$ cat src/rtl/param_vec_driver_pkg.sv
// Shared encodings for the parameterized vector driver and its pattern helper.
package param_vec_driver_pkg;

  typedef enum logic [1:0] {
    MODE_INC   = 2'd0,
    MODE_WALK1 = 2'd1,
    MODE_ALT   = 2'd2,
    MODE_GRAY  = 2'd3
  } mode_e;

  typedef enum logic [1:0] {
    S_IDLE = 2'd0,
    S_RUN  = 2'd1,
    S_FIN  = 2'd2
  } state_e;

endpackage

$ cat src/rtl/param_vec_driver_pattern.sv
// Combinational pattern arithmetic: seed and successor of the internal
// binary state, plus the vector actually driven (Gray-coded in GRAY mode).
module param_vec_pattern
  import param_vec_driver_pkg::*;
#(
  parameter int BSIZE = 1
) (
  input  mode_e            mode_i,
  input  logic [BSIZE-1:0] cur_i,
  output logic [BSIZE-1:0] seed_o,
  output logic [BSIZE-1:0] next_o,
  output logic [BSIZE-1:0] seed_vec_o,
  output logic [BSIZE-1:0] next_vec_o
);

  localparam logic [BSIZE-1:0] ONE = BSIZE'(1);

  // Seed and next binary state per mode; all arithmetic wraps at 2^BSIZE.
  always_comb begin
    seed_o = '0;
    next_o = cur_i + ONE;
    case (mode_i)
      MODE_INC: begin
        seed_o = '0;
        next_o = cur_i + ONE;
      end
      MODE_WALK1: begin
        // Rotate-left; with BSIZE=1 the two shifted terms collapse to cur_i.
        seed_o = ONE;
        next_o = (cur_i << 1) | (cur_i >> (BSIZE - 1));
      end
      MODE_ALT: begin
        seed_o = '0;
        next_o = ~cur_i;
      end
      MODE_GRAY: begin
        seed_o = '0;
        next_o = cur_i + ONE;
      end
      default: begin
        seed_o = '0;
        next_o = cur_i + ONE;
      end
    endcase
  end

  // Map binary state to the driven vector; only GRAY differs from identity.
  always_comb begin
    seed_vec_o = seed_o;
    next_vec_o = next_o;
    if (mode_i == MODE_GRAY) begin
      seed_vec_o = seed_o ^ (seed_o >> 1);
      next_vec_o = next_o ^ (next_o >> 1);
    end
  end

endmodule

$ cat src/rtl/param_vec_driver.sv
// Clocked pattern transmitter: emits a burst of BSIZE-wide vectors over a
// valid/ready handshake, one vector per accepted transfer.
//
// state  | meaning
// -------+-------------------------------------------------------------
// S_IDLE | waiting for start; sent holds the last burst's total
// S_RUN  | b_valid high, advancing the pattern on each transfer
// S_FIN  | one-cycle done pulse, then back to S_IDLE
module param_vec_driver
  import param_vec_driver_pkg::*;
#(
  parameter int BSIZE = 1,
  parameter int CNTW  = 8
) (
  input  logic             clock,
  input  logic             reset,
  input  logic             start,
  input  logic [1:0]       mode,
  input  logic [CNTW-1:0]  count,
  output logic [BSIZE-1:0] b_out,
  output logic             b_valid,
  input  logic             b_ready,
  output logic             busy,
  output logic             done,
  output logic [CNTW-1:0]  sent
);

  localparam logic [CNTW-1:0] CNT_ONE = CNTW'(1);

  state_e           state_q;
  mode_e            mode_q;
  logic [CNTW-1:0]  rem_q;
  logic [CNTW-1:0]  sent_q;
  logic [BSIZE-1:0] pat_q;
  logic [BSIZE-1:0] b_out_q;
  logic             b_valid_q;
  logic             busy_q;
  logic             done_q;

  mode_e            pat_mode;
  logic [BSIZE-1:0] seed_bin;
  logic [BSIZE-1:0] next_bin;
  logic [BSIZE-1:0] seed_vec;
  logic [BSIZE-1:0] next_vec;
  logic             xfer;

  // In IDLE the seed must follow the incoming mode; afterwards the latched one.
  always_comb begin
    pat_mode = mode_q;
    if (state_q == S_IDLE) pat_mode = mode_e'(mode);
    xfer = b_valid_q & b_ready;
  end

  param_vec_pattern #(.BSIZE(BSIZE)) u_pattern (
    .mode_i     (pat_mode),
    .cur_i      (pat_q),
    .seed_o     (seed_bin),
    .next_o     (next_bin),
    .seed_vec_o (seed_vec),
    .next_vec_o (next_vec)
  );

  // Burst sequencing FSM with registered handshake and status outputs.
  always_ff @(posedge clock or negedge reset) begin
    if (!reset) begin
      state_q   <= S_IDLE;
      mode_q    <= MODE_INC;
      rem_q     <= '0;
      sent_q    <= '0;
      pat_q     <= '0;
      b_out_q   <= '0;
      b_valid_q <= 1'b0;
      busy_q    <= 1'b0;
      done_q    <= 1'b0;
    end else begin
      case (state_q)
        S_IDLE: begin
          done_q <= 1'b0;
          if (start) begin
            mode_q  <= mode_e'(mode);
            sent_q  <= '0;
            pat_q   <= seed_bin;
            b_out_q <= seed_vec;
            if (count == '0) begin
              state_q <= S_FIN;
              done_q  <= 1'b1;
            end else begin
              state_q   <= S_RUN;
              rem_q     <= count;
              b_valid_q <= 1'b1;
              busy_q    <= 1'b1;
            end
          end
        end
        S_RUN: begin
          if (xfer) begin
            pat_q   <= next_bin;
            b_out_q <= next_vec;
            rem_q   <= rem_q - CNT_ONE;
            if (!(&sent_q)) sent_q <= sent_q + CNT_ONE;
            if (rem_q == CNT_ONE) begin
              state_q   <= S_FIN;
              b_valid_q <= 1'b0;
              busy_q    <= 1'b0;
              done_q    <= 1'b1;
            end
          end
        end
        S_FIN: begin
          done_q  <= 1'b0;
          state_q <= S_IDLE;
        end
        default: begin
          state_q   <= S_IDLE;
          b_valid_q <= 1'b0;
          busy_q    <= 1'b0;
          done_q    <= 1'b0;
        end
      endcase
    end
  end

  assign b_out   = b_out_q;
  assign b_valid = b_valid_q;
  assign busy    = busy_q;
  assign done    = done_q;
  assign sent    = sent_q;

endmodule

$ cat config.mk
export PLATFORM = asap7
export DESIGN_NAME = param_vec_driver
export DESIGN_NICKNAME = d
export VERILOG_FILES = /design/src/rtl/param_vec_driver_pkg.sv /design/src/rtl/param_vec_driver_pattern.sv /design/src/rtl/param_vec_driver.sv
export SDC_FILE = /design/constraint.sdc
export NUM_CORES = 1
export LEC_CHECK = 0
export BUFFER_PORTS_ARGS = -buffer_cell BUFx2_ASAP7_75t_R
export CORE_UTILIZATION = 39
export CORNER = BC
export DETAILED_ROUTE_END_ITERATION = 8
export SLEW_MARGIN = 20
export SYNTH_ARGS = -nofsm -noshare
export SYNTH_HDL_FRONTEND = slang
export SYNTH_SLANG_ARGS = --single-unit
export TNS_END_PERCENT = 20
$ cat constraint.sdc
# times in ps, capacitances in fF
create_clock -name clock -period 545 [get_ports clock]
set_input_delay 81.75 -clock clock [delete_from_list [all_inputs] [get_ports clock]]
set_output_delay 81.75 -clock clock [all_outputs]
set_load 1 [all_outputs]
# [Yosys cells after proc, flatten, opt, wreduce, memory -nomap -nowiden]
# Cells that the tools add are included.
[word_totals] output_inout_bits=12 elab_cells=68 register_bits=23 input_bits=14
[op_classes] mux=29 bitwise=3 n_reduce_logical=14 add_sub_neg=3 n_eq_ne=12
[ops] operator="2-to-1 mux 8 bit" count=6
[ops] operator="case mux 8 bit (2 select lines)" count=2
[ops] operator="AND reduction 4 bit" count=3
[ops] operator="2-to-1 mux 1 bit" count=10
[ops] operator="2-to-1 mux 2 bit" count=5
[ops] operator="!= test 2 bit (second input constant)" count=5
[ops] operator="adder 8 x 1 -> 8 bit (second input constant)" count=1
[ops] operator="== test 8 x 1 -> 1 bit (second input constant)" count=1
[ops] operator="logical NOT 8 bit" count=1
[ops] operator="case mux 1 bit (2 select lines)" count=4
[ops] operator="AND reduction 8 bit" count=1
[ops] operator="subtractor 8 x 1 -> 8 bit (second input constant)" count=1
[ops] operator="== test 2 bit (second input constant)" count=3
[ops] operator="AND reduction 5 bit" count=1
[ops] operator="== test 2 x 1 -> 1 bit (second input constant)" count=2
[ops] operator="logical NOT 2 bit" count=2
[ops] operator="case mux 2 bit (2 select lines)" count=1
[ops] operator="AND reduction 2 bit" count=2
[ops] operator="!= test 3 bit (second input constant)" count=1
[ops] operator="case mux 1 bit (3 select lines)" count=1
[ops] operator="AND reduction 3 bit" count=1
[ops] operator="OR reduction 3 bit" count=1
[ops] operator="inverter 1 bit" count=2
[ops] operator="nonzero test 2 bit" count=1
[ops] operator="3 further kinds" count=3

# [Logic depth before layout (Yosys ltp)]
# Gate-level depths: netlist of run 1.
[depth] ltp_word=7 mapped_depth=6 ltp_nobuf=4

# [Modules after synthesis]
# A second synthesis of run 1 with hierarchy kept.
[unflattened] hier_cells=165 area_unflattened_um2=22.278
[by_module_without_submodules] module="param_vec_driver" instances=1 seq_area_each_um2=9.098 cells_each=160 area_each_um2=21.753
[by_module_without_submodules] module="param_vec_pattern" instances=1 seq_area_each_um2=0.000 cells_each=5 area_each_um2=0.525

# [Least setup slack after synthesis of run 1]
# No wires, ideal clock.
[synth_timing] path_type="input-to-reg" from="input port count[3]" to="register rem_q[5]" setup_slack_ps=337.4 arrival_time_ps=192.9 required_ps=530.3 path_stages=4 cell_sequence="OR4x1 NOR3x1 AO21x1 OA22x2"
[synth_between] elab_chain_len=3
[synth_rtl] item="start: declaration" line="param_vec_driver.sv:19" rtl="input logic [CNTW-1:0] count,"
[synth_rtl] item="logical NOT 8 bit" line="param_vec_driver.sv:84" rtl="if (count == '0) begin"
[synth_rtl] item="!= test 2 bit (no source line)"
[synth_rtl] item="AND reduction 4 bit (no source line)"
[synth_rtl] item="end signal: assignment" line="param_vec_driver.sv:89" rtl="rem_q <= count;"
[synth_rtl] item="end signal: assignment" line="param_vec_driver.sv:99" rtl="rem_q <= rem_q - CNT_ONE;"
[synth_rtl] item="end: declaration" line="param_vec_driver.sv:32" rtl="logic [CNTW-1:0] rem_q;"
# Every way passes these cells.
# A chain may end at the register's enable or synchronous reset.

# [Final worst setup path of run 1]
[layout_timing] from="register state_q[0]" to="register sent_q[3] (netlist: sent[3])"
[layout_between] elab_chain_len=3
[layout_rtl] item="start: declaration" line="param_vec_driver.sv:30" rtl="state_e state_q;"
[layout_rtl] item="start signal: assignment" line="param_vec_driver.sv:66" rtl="state_q <= S_IDLE;"
[layout_rtl] item="start signal: assignment" line="param_vec_driver.sv:85" rtl="state_q <= S_FIN;"
[layout_rtl] item="start signal: assignment" line="param_vec_driver.sv:88" rtl="state_q <= S_RUN;"
[layout_rtl] item="== test 2 x 1 -> 1 bit / logical NOT 2 bit (equally long branches)" line="param_vec_driver.sv:76" rtl="case (state_q)"
[layout_rtl] item="!= test 2 bit (no source line) / nonzero test 2 bit (equally long branches)"
[layout_rtl] item="AND reduction 4 bit (no source line)"
[layout_rtl] item="end signal: assignment" line="param_vec_driver.sv:100" rtl="if (!(&sent_q)) sent_q <= sent_q + CNT_ONE;"
[layout_rtl] item="end: declaration" line="param_vec_driver.sv:33" rtl="logic [CNTW-1:0] sent_q;"
# Parallel ways exist; a longest one is shown, timed or not.

==> results.md, run 1 <==
- R2r worst-path depth: 4
- Hold buffers post-CTS: 0
- Row count: 28
- Slew Viols, Final: 0
- Final net count: 223
- Worst path required time: ~570 ps
- Routability cong.: 0.549
- Routed wire per std cell: 1.82 um
- Maximum VDD drop: 2740 uV
- Boundary Pins: 26
- First-pass GRT wire length: 773 um
- Area share of fa/ha/maj cells after synthesis: 0%
- ANT nets after route: 0
- Yosys top cell area share: 37.5%
- Y dimension of the die: 9.72 um
- Post-synthesis cell area: roughly 23 um^2
- Worst Setup Start Kind: register
- Die Area: 94.5 um^2
- Pwr/cell area: 13300 nW/um^2
- Vias: 1794
- Hpwl dp: ~360 um
- Synth-to-Final Area Change: 16.4%
- Die W: 9.72 um
- Largest area contributor in the netlist: DFFASRHQNx1
- Area contributors post-synth: DFFASRHQNx1 37%, OAI22x1 5.6%, INVx1 4.1%, AOI221x1 3.5%, AO21x1 3.4%
- Pleak: 12.0 nW
- Register area share after synthesis: a little under two fifths
- Crit Path Max Fanout: 15
- TNS Setup: 0 ps
- Final Setup Violations: 0
- Post-Route WL: roughly 480 um
- Logic gate share of total power: between 50% and 60%
- Core Footprint: between 50 and 60 um^2
- Congestion Overflow GR: 0
- Post-synth ARST share: 100%
- Worst-Skew Late Latency: 37 ps
- Syn Area/Cell: 0.138 um^2
- Hold WC Path Type: reg -> reg
- Ant diodes: 0
- Clock Power Share: 8.4%
- Actual slew at the worst max-slew pin: around 84 ps
- Post-synthesis xor/xnor area fraction: 0%
- Hold Fails Final Rpt: 0
- Remaining DRCs: 0
- Clk_skew: 3.54 ps
- Largest family of logic cells by synthesized area: compound AO/OA/AOI/OAI gates
- Sequential share of power: 36.9%
- CP arrival: between 200 and 300 ps
- Post_cts resized: 0
- Post-synthesis compound-gate area fraction: a little under a third
- Hold Path Depth: 1
- Largest net degree at the start of global routing: 24
- Wl on M2: ~200 um
- Simple-gate share of the synthesized area: 22.6%
- Clk sinks: 23
- IO Port Bufs: 25
- Dpl cells: 260
- CTS tree: built
- Switching power total: 0.166 mW
- Clock buffer count from CTS: 3
- Routed wl M3: ~220 um
- Post-synthesis register bit count: 23
- Post-CTS setup buffers: 0
- CTS clk-pin slew, worst paths: slightly above 30 ps
- Post-layout min period: 242 ps
- WS Path Type: reg -> reg
- Clock Tree Buf Depth: 2
- Switching part of the total: 46.1%
- Root buf cell: BUFx2
- Status: completed
- Vias per inst: 6.80
- DR WL M4: between 30 and 40 um
- TritonRoute pass-1 iters: 3
- Fin cells: 264
- Mapped Cells: around 170
- Yosys cell types: 33
- RSZ-0062 raised after global routing: no
- Endpoint class of the critical path: register
- Internal power: around 0.19 mW
- Fin util: around 47%
- Overall routing resource usage: 6.27%
- Max layer used: M5
- Initial Util: 40.1%
- Syn. warnings: 1
- Max-cap viol count: 0
- Peak Freq: 4130 MHz
- Slew HR: 73.7%
- CTS H-Tree Depth: 1
- Vias in the first global route: around 1600
- Part of the cycle the worst path needs: 44.5%
- Drt first-iter violations: 75
- Dominant synthesized flop cell: DFFASRHQNx1
- Fraction of final layout cells sized beyond drive strength 1: 26.9%
[path summary, 6_finish.rpt]
kind	from	endpoint	slack (ps)
setup / recovery	state_q[0]	sent[3]	303
hold / removal	rem_q[7]	rem_q[7]	41
setup reg to reg	state_q[0]	sent[3]	303
hold reg to reg	rem_q[7]	rem_q[7]	41
max in group asynchronous	reset	sent[7]	476
min in group asynchronous	reset	rem_q[3]	50
[layout make-up]
cell class / instances / area (um^2)
clock buffer: 4 / 0.292
timing repair buffer: 25 / 1.82
tap: 56 / 1.63
sequential: 23 / 8.72
inverter: 23 / 1.02
tie: 23 / 1.01
multi-input combinational: 110 / 12.6
fill: 334 / 30.9
[layer usage]
metal | vias up | global-route usage, %
M5 | 0 | 2.90
M2 | 997 | 15.8
M6 | 0 | 0
M1 | 677 | -
M4 | 25 | 1.39
M3 | 95 | 10.7
M7 | - | 0
[cell usage in the layout (no fill, tap or decap), drive strengths merged, types with 5 or more instances in the layout]
cell type / synthesis / routed
AND2: 5 / 5
AND3: 8 / 8
AO21: 9 / 9
BUF: 11 / 29
DFFASRHQN: 23 / 23
INV: 23 / 23
NAND2: 9 / 9
NOR2: 5 / 5
OA21: 6 / 6
OA211: 6 / 6
OAI22: 9 / 9
OR3: 9 / 9
OR4: 5 / 5
TIEHI: 1 / 23
[power groups by stage]
| stage | Sequential [mW] | Clock, mW | Combinational (mW) |
|---|---|---|---|
| after detailed placement | 0.135 | 0 | 0.197 |
| final | 0.133 | 0.0301 | 0.198 |
| after floorplan | 0.121 | 0 | 0.185 |
| after CTS | 0.133 | 0.0311 | 0.198 |
| after global placement | 0.135 | 0 | 0.198 |
| after global routing | 0.136 | 0.0322 | 0.207 |
[metrics by stage]
step / cell area (um^2) / hold slack [ps] / setup slack, ps / power [mW]
2_1_floorplan: 24.2 / 38.2 / 337 / 0.307
3_3_place_gp: 26.8 / 40.3 / 308 / 0.332
3_5_place_dp: 26.8 / 41.2 / 305 / 0.332
4_1_cts: 27.1 / 41.1 / 303 / 0.362
5_1_grt: 27.1 / 43.2 / 295 / 0.375
6_report: 27.1 / 41.0 / 303 / 0.361
[Yosys cell counts, types with 3 or more instances]
library cell  count
OA21x2            6
OR3x1             9
DFFASRHQNx1      23
OR2x2             3
AOI22x1           4
OAI21x1           3
AND2x2            5
AND3x1            8
OA211x2           6
AND5x1            4
INVx1            22
OR4x1             4
NOR2x1            5
AOI221x1          4
OAI22x1           9
AOI21x1           4
AND4x1            3
NAND2x1           9
AO21x1            9
BUFx2             9
AO221x1           4
[critical path: stages (launching register included)]
cell and delay, ps:
DFFASRHQNx1 76, INVx1 45, AND4x1 58, AND5x1 35, AO221x1 16
[cells by family after synthesis]
family,count (synthesis)
buffers and inverters,34
AO/OA/AOI/OAI,55
AND/OR/NAND/NOR,55
flip-flops,23
other,1
[state kept, by name, indices dropped and copies added, names as in the netlist]
| register | cells |
|---|---|
| rem_q | 8 |
| sent | 8 |
| mode_q | 2 |
| state_q | 2 |
| b_out | 1 |
| busy | 1 |
| done | 1 |
(Power assumes the default switching activity.)
==> inputs of run 2 (changes only) <==
- clock period: 545 -> 240 ps (I/O delays scaled with it)
==> run 2 against run 1 <==
- clock power rose by 120%
- via count is 3.2% higher
- largest power group unchanged
- critical endpoint is now sent[1]
- sequential share of layout area decreased by 0.81 points
- non-clock buffer count grew 8
- fmax up 16%
- core utilization up 1.2 points
- sequential power grew 120%
- critical path depth did not move
- clock skew down 0.68 ps
- total power up 130%
==> results.md, run 2 (synthesized netlist as in run 1, its figures left out) <==
- Worst path required time: 265 ps (-306 ps)
- Congestion Overflow GR: 0 (unchanged)
- CTS H-Tree Depth: 1 (unchanged)
- First-pass GRT wire length: 801 um (+3.6%)
- Hold Fails Final Rpt: 0 (unchanged)
- Clock buffer count from CTS: 3 (unchanged)
- Final Worst Setup Slack: 30.5 ps (-272 ps)
- Part of the cycle the worst path needs: 87.3% (+43 points)
- Post_cts resized: 0 (unchanged)
- Root buf cell: BUFx2
- Clock Tree Buf Depth: 2 (unchanged)
- Worst path slowest cell: DFFASRHQNx1
- Routed wire per std cell: 1.81 um (-0.72%)
- CTS tree: built
- DR WL M4: 39 um (+5.4%)
- CP dominant cell by count: OR5x1
- Initial Util: 40.1% (unchanged)
- Vias per inst: 6.81 (+0.14%)
- Slew HR: 74.1% (+0.36 points)
- Pleak: 12.8 nW (+7.0%)
- Actual slew at the worst max-slew pin: 83.0 ps (-1.14 ps)
- FILL cells: 319 (-4.5%)
- Peak Freq: 4770 MHz (+16%)
- Post-layout min period: 209 ps (-32.9 ps)
- Clk sinks: 23 (unchanged)
- Largest net degree at the start of global routing: 24 (unchanged)
- Row count: 28 (unchanged)
- Wl on M2: 201 um (-0.50%)
- Fraction of final layout cells sized beyond drive strength 1: 29.6% (+2.7 points)
- Remaining DRCs: 0 (unchanged)
- Slew Viols, Final: 0 (unchanged)
- Hold buffers post-CTS: 0 (unchanged)
- Synth-to-Final Area Change: 19.4%
- Worst Path Buf+Inv: 0 (-1)
- Overall routing resource usage: 6.43% (+0.16 points)
- Clk_skew: 2.87 ps (-0.676 ps)
- Hold WC Path Type: in -> async
- Vias in the first global route: 1675 (+4.2%)
- Final net count: 231 (+3.6%)
- Core Footprint: 58.0 um^2 (unchanged)
- CP peak stage delay: 54 ps (-23 ps)
- Y dimension of the die: 9.72 um (unchanged)
- IO Port Bufs: 25 (unchanged)
- CP arrival: 235 ps (-34 ps)
- Pwr/cell area: 30500 nW/um^2 (+130%)
- Drt first-iter violations: 56 (-25%)
- Die Area: 94.5 um^2 (unchanged)
- Pre-CTS setup slack: 36.2 ps (-269 ps)
- Ant diodes: 0 (unchanged)
- Overall power after layout: 0.846 mW (+130%)
- Maximum VDD drop: 4800 uV (+75%)
- Family with the most delay on the worst path: simple AND/OR/NAND/NOR gates
- Boundary Pins: 26 (unchanged)
- Routability cong.: 0.541 (-1.6%)
- RSZ-0062 raised after global routing: no
- Status: completed
- Die W: 9.72 um (unchanged)
- WS Path Type: reg -> reg
- TritonRoute pass-1 iters: 4 (+1)
- CP Cell Sequence: OR5x1 > OR5x1 > OA211x2 > OAI22x1
- CTS clk-pin slew, worst paths: 29 ps (about the same)
- Worst-Skew Late Latency: 36 ps (about the same)
- Vias: 1851 (+3.2%)
- Hpwl dp: 381 um (+4.9%)
- Post-CTS setup buffers: 0 (unchanged)
- Fin util: 47.9% (+1.2 points)
- Crit Path Max Fanout: 6 (-9)
- ANT nets after route: 0 (unchanged)
- Endpoint class of the critical path: register
- Max-cap viol count: 0 (unchanged)
- Routed wl M3: 228 um (+6.0%)
- Post-Route WL: 492 um (+2.3%)
- Reg2Reg Setup Slack: 31 ps (-272 ps)
- Commonest non-fill, non-tap cell in the layout: BUFx2
- Final Setup Violations: 0 (unchanged)
- TNS Setup: 0 ps (unchanged)
- Worst Setup Start Kind: register
- Most frequent cells in the layout: 29 x BUFx2, 23 x DFFASRHQNx1, 23 x TIEHIx1
run 2: cell types whose count changed in the layout (fill, tap and decap cells not counted):
cell,delta
BUFx3,+8
run 2: metal layers:
metal / vias up / part of all wire [%] / track usage [%]
M7: - / 0 / 0
M6: 0 / 0 / 0
M5: 0 / 4.5 / 2.55
M4: 25 / 7.9 / 1.39
M3: 112 / 46 / 11.8
M2: 1021 / 41 / 15.6
M1: 693 / - / -
run 2: layout make-up:
| cell class | count | area (um^2) | share of cell area, % |
|---|---|---|---|
| Inverter | 23 | 1.02 | 3.67 |
| Tie cell | 23 | 1.01 | 3.62 |
| Timing Repair Buffer | 33 | 2.52 | 9.08 |
| Multi-Input combinational cell | 110 | 12.6 | 45.3 |
| Sequential cell | 23 | 8.72 | 31.4 |
| Tap cell | 56 | 1.63 | 5.88 |
| Clock buffer | 4 | 0.292 | 1.05 |
run 2: power by group:
part	internal, mW	switching (mW)
combinational	0.228	0.264
clock	0.0224	0.0445
sequential	0.211	0.0759
total	0.462	0.384
run 2: worst paths after layout:
check,startpoint,end,depth (start not counted)
setup / recovery,sent[4],sent[1],4
hold / removal,reset,rem_q[3],1
setup reg to reg,sent[4],sent[1],4
hold reg to reg,rem_q[7],rem_q[7],1
max in group asynchronous,reset,sent[5],1
min in group clock,count[3],rem_q[3],3
run 2: stage by stage:
| stage | instances | hold slack [ps] | instance area (um^2) |
|---|---|---|---|
| after detailed placement | 268 | 40.1 | 27.5 |
| after CTS | 272 | 6.84 | 27.8 |
| final | 272 | 4.96 | 27.8 |
| after global routing | 272 | 6.15 | 27.8 |
| after floorplan | 190 | 19.1 | 24.2 |
| after global placement | 268 | 40.1 | 27.5 |
==> inputs of run 3 (changes only) <==
- CTS_BUF_LIST: default -> BUFx8_ASAP7_75t_R
- PLACE_DENSITY: default -> 0.63
==> run 3 against run 2 <==
- sequential power grew 1%
- critical path type unchanged
- count of clock-buffer cells in the layout fell by 1
- flip-flop and latch count stayed put
- fmax is 1.1% higher
- largest cell class unchanged
- clock skew down 0.86 ps
- critical path depth is the same
- first-iteration DRC count decreased by 29%
- register-to-register slack improved by 2 ps
- clock power is 66% higher
- core utilization is 0.60 points higher
- die area unchanged
- largest power group unchanged
- via count is 1.5% higher
==> results.md, run 3 (synthesized netlist as in run 1, its figures left out) <==
- Sequential share of power: 32.4% (-1.5 points)
- Hold Fails Final Rpt: 0 (unchanged)
- ANT nets after route: 0 (unchanged)
- Y dimension of the die: 9.72 um (unchanged)
- Worst Setup Start Kind: register
- M4 Use GR: 1.52% (+0.13 points)
- Busiest grt layer: M2
- Post_cts resized: 0 (unchanged)
- Initial Util: 40.1% (unchanged)
- Fraction of final layout cells sized beyond drive strength 1: 29.3% (-0.33 points)
- Pwr/cell area: 31900 nW/um^2 (+4.6%)
- Die Area: 94.5 um^2 (unchanged)
- Pleak: 13.2 nW (+3.1%)
- Logic gate share of total power: 55.2% (-3.0 points)
- Worst path required time: 262 ps (-3 ps)
- Worst Path Buf+Inv: 0 (unchanged)
- Drt first-iter violations: 40 (-29%)
- CTS H-Tree Depth: 1 (unchanged)
- Max-cap viol count: 0 (unchanged)
- Root buf cell: BUFx8
- Endpoint class of the critical path: register
- Fin util: 48.5% (+0.60 points)
- Boundary Pins: 26 (unchanged)
- Final Setup Violations: 0 (unchanged)
- Hold WC Path Type: in -> async
- Internal power: 0.504 mW (+9.1%)
- Vias: 1879 (+1.5%)
- Worst-Skew Late Latency: 35 ps (about the same)
- Vias in the first global route: 1674 (-0.060%)
- Post-layout min period: 207 ps (-2.21 ps)
- IO Port Bufs: 25 (unchanged)
- Routability cong.: 0.537 (-0.67%)
- Switching power total: 0.392 mW (+2.0%)
- Family with the most delay on the worst path: flip-flops
- Overall routing resource usage: 6.65% (+0.22 points)
- WHS: 10.1 ps (+5.09 ps)
- Die W: 9.72 um (unchanged)
- Slew Viols, Final: 0 (unchanged)
- TNS Setup: 0 ps (unchanged)
- Clock Tree Buf Depth: 2 (unchanged)
- Final net count: 230 (-0.43%)
- Hold buffers post-CTS: 0 (unchanged)
- CP Cell Sequence: NAND2x1 > OR2x2 > AO21x1 > OA22x2
- CTS tree: built
- Status: completed
- WS Path Type: reg -> reg
- First-pass GRT wire length: 813 um (+1.5%)
- TritonRoute pass-1 iters: 3 (-1)
- Peak Freq: 4820 MHz (+1.1%)
- Clk_skew: 2.00 ps (-0.863 ps)
- Ant diodes: 0 (unchanged)
- Clock Power Share: 12.4% (+4.5 points)
- CP peak stage delay: 67 ps (+13 ps)
- Core Footprint: 58.0 um^2 (unchanged)
- GRT M3 Usage: 12.9% (+1.1 points)
- Vias per inst: 6.93 (+1.9%)
- Maximum VDD drop: 5620 uV (+17%)
- Part of the cycle the worst path needs: 86.4% (-0.92 points)
- Routed wire per std cell: 1.86 um (+3.0%)
- Switching part of the total: 43.8% (-1.7 points)
- M2 track utilization from global routing: 15.4% (-0.22 points)
- Hpwl dp: 385 um (+0.89%)
- Largest net degree at the start of global routing: 24 (unchanged)
- Worst path slowest cell: DFFASRHQNx1
- Actual slew at the worst max-slew pin: 84.6 ps (+1.60 ps)
- Most frequent cells in the layout: 25 x BUFx2, 23 x DFFASRHQNx1, 23 x TIEHIx1
- Remaining DRCs: 0 (unchanged)
- Commonest non-fill, non-tap cell in the layout: BUFx2
- Row count: 28 (unchanged)
- RSZ-0062 raised after global routing: no
- CP arrival: 229 ps (-5 ps)
- Post-Route WL: 505 um (+2.6%)
- Post-CTS setup buffers: 0 (unchanged)
- Congestion Overflow GR: 0 (unchanged)
- Clock buffer count from CTS: 3 (unchanged)
- CTS clk-pin slew, worst paths: 14 ps (-15 ps)
- Crit Path Max Fanout: 14 (+8)
- Slew HR: 73.6% (-0.50 points)
- Clk sinks: 23 (unchanged)
- Synth-to-Final Area Change: 20.9%
run 3: layout make-up:
| class | instances | area, um^2 |
|---|---|---|
| clock inverter | 1 | 0.0875 |
| inverter | 23 | 1.02 |
| sequential | 23 | 8.72 |
| tie | 23 | 1.01 |
| fill | 327 | 29.8 |
| timing repair buffer | 32 | 2.55 |
| multi-input combinational | 110 | 12.6 |
| tap | 56 | 1.63 |
| clock buffer | 3 | 0.525 |
run 3: worst paths after layout:
kind | start | end | slack (ps) | depth (start not counted)
worst max-delay path | state_q[1] | rem_q[5] | 33 | 4
worst min-delay path | reset | busy | 10 | 1
worst max register to register | state_q[1] | rem_q[5] | 33 | 4
worst min register to register | rem_q[7] | rem_q[7] | 42 | 1
max in group asynchronous | reset | rem_q[1] | 212 | 1
min in group clock | count[4] | rem_q[4] | 15 | 3
run 3: routing by layer:
layer,up-vias,wire [um]
M1,691,-
M2,1045,186
M3,119,254
M4,24,43
M5,0,21
M6,0,0
M7,-,0
run 3: per-stage QoR:
| step | std cells | power, mW | setup WS [ps] | area, um^2 |
|---|---|---|---|---|
| 2_1_floorplan | 190 | 0.696 | 42.9 | 24.2 |
| 3_3_place_gp | 267 | 0.789 | 34.7 | 27.5 |
| 3_5_place_dp | 267 | 0.787 | 35.3 | 27.5 |
| 4_1_cts | 271 | 0.897 | 33.3 | 28.1 |
| 5_1_grt | 271 | 0.928 | 26.6 | 28.1 |
| 6_report | 271 | 0.896 | 32.7 | 28.1 |
run 3: power groups by stage:
stage          logic [mW]  clock network, mW  registers (mW)
4_1_cts             0.495              0.111           0.291
5_1_grt             0.516              0.117           0.296
6_report            0.495              0.111           0.291
3_5_place_dp        0.494                  0           0.294
3_3_place_gp        0.495                  0           0.294
2_1_floorplan       0.421                  0           0.276
